File: config.mk
export PLATFORM = asap7
export DESIGN_NAME = branch_resolve_unit
export DESIGN_NICKNAME = d
export VERILOG_FILES = /design/src/rtl/branch_resolve_unit.sv
export SDC_FILE = /design/constraint.sdc
export NUM_CORES = 1
export LEC_CHECK = 0
export BUFFER_PORTS_ARGS = -buffer_cell BUFx4_ASAP7_75t_R
export CAP_MARGIN = 30
export CORE_ASPECT_RATIO = 0.7
export CORE_MARGIN = 1
export CORE_UTILIZATION = 50
export CORNER = TC
export CTS_BUF_LIST = BUFx4_ASAP7_75t_R
export DETAILED_ROUTE_END_ITERATION = 10
export HOLD_SLACK_MARGIN = 10.0
export PLACE_DENSITY_LB_ADDON = 0.12
export SLEW_MARGIN = 20
export SYNTH_ARGS = -nofsm -noshare
export SYNTH_HDL_FRONTEND = slang
export SYNTH_SLANG_ARGS = --single-unit
File: constraint.sdc
# times in ps, capacitances in fF
create_clock -name clk -period 1040 [get_ports clk]
set_input_delay 208 -clock clk [delete_from_list [all_inputs] [get_ports clk]]
set_output_delay 208 -clock clk [all_outputs]
set_load 10 [all_outputs]
File: src/rtl/branch_resolve_unit.sv
// Branch resolve unit: 4-entry in-order prediction FIFO checked against EX resolutions, with flush/redirect on mispredict.
// Optional statistics counters are enabled with the BRU_STATS_EN macro.
module branch_resolve_unit (
  input  logic        clk,
  input  logic        Reset,
  input  logic        pred_valid,
  input  logic        pred_taken,
  input  logic [31:0] pred_addr,
  output logic        pred_ready,
  input  logic        res_valid,
  input  logic        res_taken,
  input  logic [31:0] res_target,
  input  logic [31:0] res_pc_plus4,
  output logic        flush,
  output logic [31:0] redirect_pc,
  output logic [2:0]  fifo_count,
  output logic        underflow_err,
  output logic [31:0] br_count,
  output logic [31:0] mis_count
);

  typedef enum logic {NORMAL, FLUSH} state_t;

  state_t      state;
  logic [1:0]  wr_ptr;
  logic [1:0]  rd_ptr;
  logic        fifo_taken [4];
  logic [31:0] fifo_addr  [4];

  logic        head_taken;
  logic [31:0] head_addr;
  logic [31:0] actual_next;
  logic        do_push;
  logic        do_pop;
  logic        mispredict;

  always_comb begin
    pred_ready  = (fifo_count < 3'd4) && (state == NORMAL);
    head_taken  = fifo_taken[rd_ptr];
    head_addr   = fifo_addr[rd_ptr];
    actual_next = res_taken ? res_target : res_pc_plus4;
    do_push     = pred_valid && pred_ready;
    do_pop      = res_valid && (state == NORMAL) && (fifo_count != 3'd0);
    mispredict  = do_pop &&
                  ((head_taken != res_taken) || (res_taken && (head_addr != res_target)));
  end

  // Payload storage needs no reset: fifo_count gates every read.
  always_ff @(posedge clk) begin
    if (do_push && !mispredict) begin
      fifo_taken[wr_ptr] <= pred_taken;
      fifo_addr[wr_ptr]  <= pred_addr;
    end
  end

  always_ff @(posedge clk or posedge Reset) begin
    if (Reset) begin
      state         <= NORMAL;
      wr_ptr        <= '0;
      rd_ptr        <= '0;
      fifo_count    <= '0;
      flush         <= 1'b0;
      redirect_pc   <= '0;
      underflow_err <= 1'b0;
    end else begin
      case (state)
        NORMAL: begin
          flush <= 1'b0;
          if (mispredict) begin
            // Squash everything in flight, including any coincident push.
            state       <= FLUSH;
            flush       <= 1'b1;
            redirect_pc <= actual_next;
            fifo_count  <= '0;
            wr_ptr      <= '0;
            rd_ptr      <= '0;
          end else begin
            if (do_push) wr_ptr <= wr_ptr + 2'd1;
            if (do_pop)  rd_ptr <= rd_ptr + 2'd1;
            fifo_count <= fifo_count + 3'(do_push) - 3'(do_pop);
          end
          if (res_valid && (fifo_count == 3'd0)) underflow_err <= 1'b1;
        end
        FLUSH: begin
          state <= NORMAL;
          flush <= 1'b0;
        end
        default: begin
          state <= NORMAL;
          flush <= 1'b0;
        end
      endcase
    end
  end

`ifdef BRU_STATS_EN
  always_ff @(posedge clk or posedge Reset) begin
    if (Reset) begin
      br_count  <= '0;
      mis_count <= '0;
    end else begin
      if (do_pop && (br_count != '1))      br_count  <= br_count + 32'd1;
      if (mispredict && (mis_count != '1)) mis_count <= mis_count + 32'd1;
    end
  end
`else
  assign br_count  = '0;
  assign mis_count = '0;
`endif

endmodule

== Word-level counts from Yosys, hierarchy flattened ==
Memories as Yosys holds them, arrays and structs flattened.
Cells that the tools add are included.

* Register bits: 41
* Memory bits (writable): 132
* Output and inout bits: 102
* Word-level logic and storage cells: 44
* Memories: 2

* Add/sub/neg operators: 4
* Magnitude comparators: 1
* Equality and inequality tests: 2
* Mux-type cells: 10
* Bitwise gates (word level): 1
* Reduce and logical (&&, ||, !) cells: 18

{| class="wikitable"
|+ Memories
! name !! depth !! width !! rd ports !! clocked after memory_dff !! write ports !! RTL line !! source
|-
| fifo_addr || 4 || 32 || 1 || 0 || 1 || 28 || <nowiki>logic [31:0] fifo_addr [4];</nowiki>
|-
| fifo_taken || 4 || 1 || 1 || 0 || 1 || 27 || <nowiki>logic fifo_taken [4];</nowiki>
|}

{| class="wikitable"
|+ Operator list
! operator !! count
|-
| $mux 32 || 1
|-
| $ne 32x32->1 || 1
|-
| $logic_and 1x1->1 || 8
|-
| $mux 2 || 4
|-
| $reduce_and 2->1 || 4
|-
| $add 2x1->2 const B || 2
|-
| $reduce_bool 2->1 || 2
|-
| $add 3x1->3 || 1
|-
| $logic_not 3->1 || 1
|-
| $lt 3x3->1 const B || 1
|-
| $mux 1 || 3
|-
| $mux 3 || 1
|-
| $reduce_bool 3->1 || 1
|-
| $sub 3x1->3 || 1
|-
| $pmux 1 s2 || 1
|-
| $logic_not 1->1 || 1
|-
| $logic_or 1x1->1 || 1
|-
| $ne 1x1->1 || 1
|-
| $not 1->1 || 1
|}

== Logic depth before layout (Yosys ltp) ==
Gate-level depths: netlist of run 1.
An unclocked memory read counts as a cell.

* Word-level depth: 9
* Gate-level depth with buffers: 15

== Worst setup path before layout of run 1 ==
Ideal clock, no wire load.

* Path kind: input-to-reg
* From: input port res_taken
* To: memory fifo_addr[2][10]
* Library setup time: 21.6 ps
* Arrival time: 507.0 ps
* Slack: 511.4 ps
* Stages on the path: 11
* Path buffers: 4
* Cell sequence: BUFx2 > AND3x1 > NOR2x1 > OR5x1 > OR4x1 > OR3x1 > BUFx3 > AO21x1 > BUFx3 > BUFx6f > OAI22x1

* Word-level cells in the longest chain between the ends: 7
* Elaborated cells on any way between the ends: 8

{| class="wikitable"
|+ RTL lines
! element !! RTL line !! source
|-
| start, declared || 11 || <nowiki>input logic res_taken,</nowiki>
|-
| $ne 1x1->1 / $logic_and 1x1->1 (equally long branches) || 45 || <nowiki>((head_taken != res_taken) || (res_taken && (head_addr != res_target)));</nowiki>
|-
| $logic_or 1x1->1 * || 45 ||
|-
| $logic_and 1x1->1 * || 44 || <nowiki>mispredict = do_pop &&</nowiki>
|-
| $logic_not 1->1 * || 50 || <nowiki>if (do_push && !mispredict) begin</nowiki>
|-
| $logic_and 1x1->1 * || 50 ||
|-
| $mux 1 * || 50 ||
|-
| $mux 1 (not written as such) * || 52 || <nowiki>fifo_addr[wr_ptr] <= pred_addr;</nowiki>
|-
| end, declared || 28 ||
|}

Every way passes the cells marked *; elsewhere a longest branch is shown, timed or not.

== Final worst setup path of run 1 ==
* From: register rd_ptr[0]
* To: memory fifo_addr[3][22]

* Word-level cells in the longest chain between the ends: 9
* Elaborated cells on any way between the ends: 11

{| class="wikitable"
|+ RTL lines
! element !! RTL line !! source
|-
| start, declared || 26 || <nowiki>logic [1:0] rd_ptr;</nowiki>
|-
| start signal, assigned || 79 || <nowiki>if (do_pop) rd_ptr <= rd_ptr + 2'd1;</nowiki>
|-
| $mem_v2 4x32 || -- ||
|-
| $ne 32x32->1 || 45 ||
|-
| $logic_and 1x1->1 || 45 ||
|-
| $logic_or 1x1->1 * || 45 ||
|-
| $logic_and 1x1->1 * || 44 ||
|-
| $logic_not 1->1 * || 50 ||
|-
| $logic_and 1x1->1 * || 50 ||
|-
| $mux 1 * || 50 ||
|-
| $mux 1 (not written as such) * || 52 ||
|}

Marks and branches as above.

==> results.json, run 1 <==
{
  "status": "completed",
  "io_buffers": 139,
  "final_cell_mix": "156 x BUFx4, 138 x INVx1, 132 x DFFHQNx1",
  "grt_use_m4_pct": 3.20,
  "min_period_over_period_pct": 81.4,
  "fin_nets": 1365,
  "finalHoldViolations": 0,
  "setup_viol": 0,
  "r2r_end": "fifo_addr[3][22]$_DFFE_PP_",
  "drive_gt1_share_pct": 32.2,
  "via_per_inst": 7.86,
  "die_h_um": 16.2,
  "holdCritStartpoint": "redirect_pc[3]$_DFFE_PP0P_",
  "dp.cells": 1341,
  "worstHoldEndpoint": "redirect_pc[3]$_DFFE_PP0P_",
  "arrival_ps": 913,
  "power.density_nw_per_um2": 7990,
  "cts_hold_buf": 0,
  "synth-async-reset-ratio_pct": 23.7,
  "period_minus_slack_ps": 847,
  "grt_overflow": 0,
  "postSynthCellCount": 1134,
  "slew_violations": 0,
  "switching_share_pct": 41.1,
  "synth_cell_type_count": 35,
  "skew_ps": 6.74,
  "tns_ps": 0,
  "antenna_cells": 0,
  "root_buffer": "BUFx4",
  "yosysWarnings": 1,
  "num_io_pins": 204,
  "grt_pass1_wl_um": 5280,
  "multi_input_area_sq_um": 72.7,
  "slew_headroom_pct": 12.7,
  "yosysSeqAreaShare_pct": 37.3,
  "syn2layout_area_growth_pct": 10.8,
  "vias": 10800,
  "routabilityCongestion": 0.567,
  "yosys_register_bits": 173,
  "vdd_drop_max_mv": 2.23,
  "p_leak_uw": 0.121,
  "routed-wl-m3_um": 1650,
  "wl_per_cell_um": 2.59,
  "cp-start-kind": "flop",
  "endpoint_kind": "flop",
  "max_cap_viol_count": 0,
  "critical_path_required_ps": 1106,
  "fp.dieW_um": 22.3,
  "internal_power_uw": 755,
  "syn_area_sq_um": 145,
  "drtIter0Drc": 235,
  "cts_made_buffers": 17,
  "p_seq_share_pct": 34.7,
  "dr_wl_m4_um": 368,
  "worstReg2RegStart": "rd_ptr[0]$_DFFE_PP0P_",
  "power_switching_uw": 527,
  "grt_max_degree": 99,
  "wl_um": 3580,
  "clkPwrFrac_pct": 8.7,
  "cts.clk_slew.worst_paths_ps": 28,
  "r2r_cells": 12,
  "seqCellArea_sq_um": 54.0,
  "final_common_cell": "BUFx4",
  "use_m2_pct": 28.7,
  "grtUsagem3_pct": 22.0,
  "worstSkewPairLatency_ps": 82,
  "rows": 52,
  "htreeDepth": 4,
  "hold_depth": 1,
  "power_frac_comb_pct": 56.6,
  "cts_buffer_depth": 2,
  "tightest_slew_ps": 279,
  "dr.pass1.iters": 4,
  "wl_m2_um": 1390,
  "crit_fanout": 98,
  "drc": 0,
  "min-delay-path-class": "reg2reg",
  "fmax_mhz": 1180,
  "cts_sinks": 173,
  "total_power_uw": 1280,
  "dp_hpwl_um": 2330,
  "r2r_slack_ps": 193,
  "avgSynthCellArea_sq_um": 0.128,
  "cts_setup_buffers": 0,
  "core-area_sq_um": 285,
  "cts_resized": 0,
  "busiest_layer": "M2",
  "grt_pass1_vias": 9597,
  "grt.total_usage_pct": 11.8,
  "antenna_left": 0,
  "path_class": "reg2reg",
  "stdcell_count": 1379,
  "rsz0062_at_grt": "no",
  "dieArea_sq_um": 363,
  "utilization_pct": 56.2,
  "initial_core_util_pct": 50.8,
  "cts_tree": "done",
  "synthFlopType": "DFFHQNx1",
  "nFillCells": 1590
}
-- through the flow --
stage	hold slack, ps	instance area (sq um)	setup slack (ps)
global route	56.6	160	173
finish	55.3	160	193
detailed placement	56.9	156	225
floorplan	55.2	149	511
global placement	56.6	156	222
CTS	55.8	159	221
-- area by class of cell --
class	count	area share, %
Clock buffer	17	1.08
Clock inverter	15	0.773
Inverter	141	3.87
Multi-Input combinational cell	668	45.3
Sequential cell	173	33.7
Tap cell	104	1.89
Tie cell	105	2.86
Timing Repair Buffer	156	10.5
-- Yosys cell counts (all sizes together), types with 2 or more instances --
cell / instances / area (sq um)
BUF: 150 / 11.8
INV: 141 / 6.18
DFFHQN: 132 / 38.5
OR2: 86 / 7.52
OAI22: 83 / 12.1
NOR2: 75 / 6.56
NAND2: 72 / 6.36
OA211: 63 / 7.35
AO32: 50 / 5.83
AND2: 44 / 3.85
AO21: 43 / 3.76
DFFASRHQN: 41 / 15.5
AOI22: 32 / 4.67
AND3: 23 / 2.01
XNOR2: 19 / 3.05
NOR3: 18 / 2.89
AOI21: 13 / 1.52
OR3: 12 / 1.05
OR4: 12 / 1.22
OAI21: 6 / 0.700
AO221: 4 / 0.583
OA21: 4 / 0.408
OR5: 3 / 0.350
AO22: 2 / 0.262
-- worst max path at each step --
stage,from,end,cells past startpoint
5_1_grt,rd_ptr[0]$_DFFE_PP0P_,fifo_addr[3][27]$_DFFE_PP_,12
3_3_place_gp,rd_ptr[0]$_DFFE_PP0P_,fifo_addr[3][22]$_DFFE_PP_,12
2_1_floorplan,res_taken,fifo_addr[2][10]$_DFFE_PP_,11
3_5_place_dp,rd_ptr[0]$_DFFE_PP0P_,fifo_addr[3][25]$_DFFE_PP_,12
4_1_cts,rd_ptr[0]$_DFFE_PP0P_,fifo_addr[3][27]$_DFFE_PP_,12
6_report,rd_ptr[0]$_DFFE_PP0P_,fifo_addr[3][22]$_DFFE_PP_,12
-- sequential cells by signal, summed over array words and instances (netlist names) --
name           flops
fifo_taken         4
fifo_addr        128
state              1
rd_ptr             2
wr_ptr             2
underflow_err      1
redirect_pc       32
fifo_count         3
-- per-layer routing --
metal / share of wire, % / vias to the layer above
M6: 0 / 0
M5: 4.6 / 2
M3: 46 / 813
M2: 39 / 5898
M1: - / 3949
M4: 10 / 176
M7: 0 / -
-- power groups by stage --
stage | combinational (uW) | sequential (uW) | clock (uW)
after floorplan | 633 | 445 | 0
after global placement | 713 | 454 | 0
after detailed placement | 716 | 454 | 0
after CTS | 718 | 445 | 112
after global routing | 752 | 451 | 118
final | 725 | 445 | 111
-- cells by family after synthesis --
logic type / count (synthesis) / synth area share, %
DFF: 173 / 37.3
buffers and inverters: 291 / 12.4
and+or+nand+nor: 348 / 22.2
adders and majority gates: 1 / 0.141
AOI/OAI and AO/OA: 300 / 25.7
other: 2 / 0.0605
xor gates and xnor gates: 19 / 2.11
-- worst max-delay path, stage by stage, from the launching register on --
cell and delay, ps:
DFFASRHQNx1 63, BUFx6f 52, INVx2 109, AO21x1 55
AND3x1 20, OR4x1 37, OR5x1 49, OR4x1 46
OR3x1 30, BUFx3 63, NAND2x2 131, BUFx6f 65
AO32x1 38
(Power assumes the default switching activity.)
==> inputs of run 2 (changes only) <==
Clock period 1040 ps to 743 ps, I/O delays scaled along.
==> results.json, run 2 (synthesis results as in run 1) <==
{
  "status": "completed",
  "dp_hpwl_um": 2360,
  "critPathBufInv": 1,
  "endpoint_kind": "flop",
  "skew_ps": 7.22,
  "r2r_slack_ps": 112,
  "r2r_end": "fifo_addr[2][5]$_DFFE_PP_",
  "cts.clk_slew.worst_paths_ps": 30,
  "largest-register": "fifo_addr",
  "largest_reg_flops": 128,
  "cts_setup_buffers": 0,
  "initial_core_util_pct": 50.8,
  "dr.pass1.iters": 4,
  "tns_ps": 0,
  "die_h_um": 16.2,
  "arrival_ps": 692,
  "multi_input_area_sq_um": 72.7,
  "path_class": "reg2reg",
  "dp.cells": 1345,
  "nFillCells": 1653,
  "via_per_inst": 7.75,
  "wl_per_cell_um": 2.57,
  "cts_buffer_depth": 2,
  "critical_path_required_ps": 804,
  "finalHoldViolations": 0,
  "cp_top_family": "compound AO/OA/AOI/OAI gates",
  "vias": 10700,
  "cpMaxStageDelayCell": "AO21x2",
  "grt_pass1_wl_um": 5300,
  "cts_hold_buf": 0,
  "slew_headroom_pct": 21.6,
  "max_cap_viol_count": 0,
  "drtIter0Drc": 269,
  "cts_made_buffers": 17,
  "stdcell_count": 1379,
  "period_minus_slack_ps": 631,
  "drc": 0,
  "setup_viol": 0,
  "vdd_drop_max_mv": 3.19,
  "grt_overflow": 0,
  "wl_m2_um": 1400,
  "cts_resized": 0,
  "dr_wl_m4_um": 351,
  "tightest_slew_ps": 251,
  "dr.max_layer_used": "M5",
  "fp.dieW_um": 22.3,
  "min_period_over_period_pct": 84.9,
  "antenna_cells": 0,
  "final_common_cell": "BUFx4",
  "max_stage_delay_ps": 113,
  "dieArea_sq_um": 363,
  "p_leak_uw": 0.120,
  "grt_pass1_vias": 9681,
  "cp-start-kind": "flop",
  "drive_gt1_share_pct": 32.2,
  "path_cells": "BUFx3 -> OA211x2 -> OR3x1 -> AO22x1 -> OR5x1 -> OR4x1 -> OR3x1 -> AO21x2 -> OAI22x1",
  "utilization_pct": 56.1,
  "min-delay-path-class": "reg2reg",
  "routabilityCongestion": 0.556,
  "fin_area_sq_um": 160,
  "seqCellArea_sq_um": 54.0,
  "power.density_nw_per_um2": 11200,
  "slew_violations": 0,
  "num_io_pins": 204,
  "wl_um": 3550,
  "r2r_cells": 9,
  "holdCritStartpoint": "redirect_pc[3]$_DFFE_PP0P_",
  "core-area_sq_um": 285,
  "routed-wl-m3_um": 1620,
  "grt.total_usage_pct": 11.8,
  "cts_sinks": 173,
  "worstHoldEndpoint": "redirect_pc[3]$_DFFE_PP0P_",
  "worstSkewPairLatency_ps": 82,
  "cts_tree": "done",
  "worstReg2RegStart": "rd_ptr[1]$_DFFE_PP0P_",
  "crit_fanout": 50,
  "syn2layout_area_growth_pct": 10.6,
  "placed_area_sq_um": 156,
  "final_cell_mix": "156 x BUFx4, 138 x INVx1, 132 x DFFHQNx1",
  "fmax_mhz": 1590,
  "largestRegisters": "fifo_addr (128), redirect_pc (32), fifo_taken (4)",
  "rsz0062_at_grt": "no",
  "fin_nets": 1365,
  "root_buffer": "BUFx4",
  "path_common_cell": "OR3x1",
  "antenna_left": 0,
  "rows": 52,
  "hold_depth": 1,
  "grt_max_degree": 98,
  "htreeDepth": 4,
  "io_buffers": 139
}
==> run 2: changes by cell type in the layout (fill, tap and decap cells not counted) <==
| cell | delta |
|---|---|
| INVx3 | -3 |
| BUFx10 | -1 |
| BUFx6f | -1 |
| INVx5 | -2 |
| INVx2 | +3 |
| BUFx3 | +3 |
| BUFx16f | -2 |
| CKINVDCx5p33 | +1 |
| INVx6 | +1 |
| BUFx12f | +1 |
==> run 2: power by group <==
part	internal (uW)	switching (uW)	leakage, uW
Combinational	479	532	0.0784
Sequential	527	95.5	0.0378
Clock	50.0	105	0.00340
==> run 2: area by class of cell <==
cell class              count  area share, %
well taps                 104           1.89
tie cells                 105           2.87
multi-input cells         668           45.4
clock buffers              17           1.08
repair buffers            156           10.2
flip-flops and latches    173           33.8
clock inverters            15          0.893
inverters                 141           3.88
==> run 2: metal layers <==
layer	track usage, %	vias up
M5	4.27	0
M6	0	0
M7	0	-
M2	28.0	5790
M1	-	3949
M3	22.0	774
M4	3.39	170
==> run 2: worst max-delay path by stage <==
| stage | endpoint | startpoint | cells after the start | slack, ps |
|---|---|---|---|---|
| floorplan | fifo_addr[2][10]$_DFFE_PP_ | rd_ptr[1]$_DFFE_PP0P_ | 13 | 272 |
| global placement | fifo_count[1]$_DFFE_PP0N_ | rd_ptr[1]$_DFFE_PP0P_ | 10 | 156 |
| detailed placement | fifo_count[1]$_DFFE_PP0N_ | rd_ptr[1]$_DFFE_PP0P_ | 10 | 154 |
| CTS | fifo_addr[0][15]$_DFFE_PP_ | rd_ptr[1]$_DFFE_PP0P_ | 9 | 147 |
| global route | fifo_addr[0][15]$_DFFE_PP_ | rd_ptr[1]$_DFFE_PP0P_ | 9 | 110 |
| finish | fifo_addr[2][5]$_DFFE_PP_ | rd_ptr[1]$_DFFE_PP0P_ | 9 | 112 |
==> run 2: metrics by stage <==
step                hold slack (ps)  total power, uW  setup slack [ps]
detailed placement             56.9             1640               154
CTS                            55.7             1790               147
global placement               56.6             1640               156
finish                         55.6             1790               112
global route                   56.9             1850               110
floorplan                      55.2             1510               272
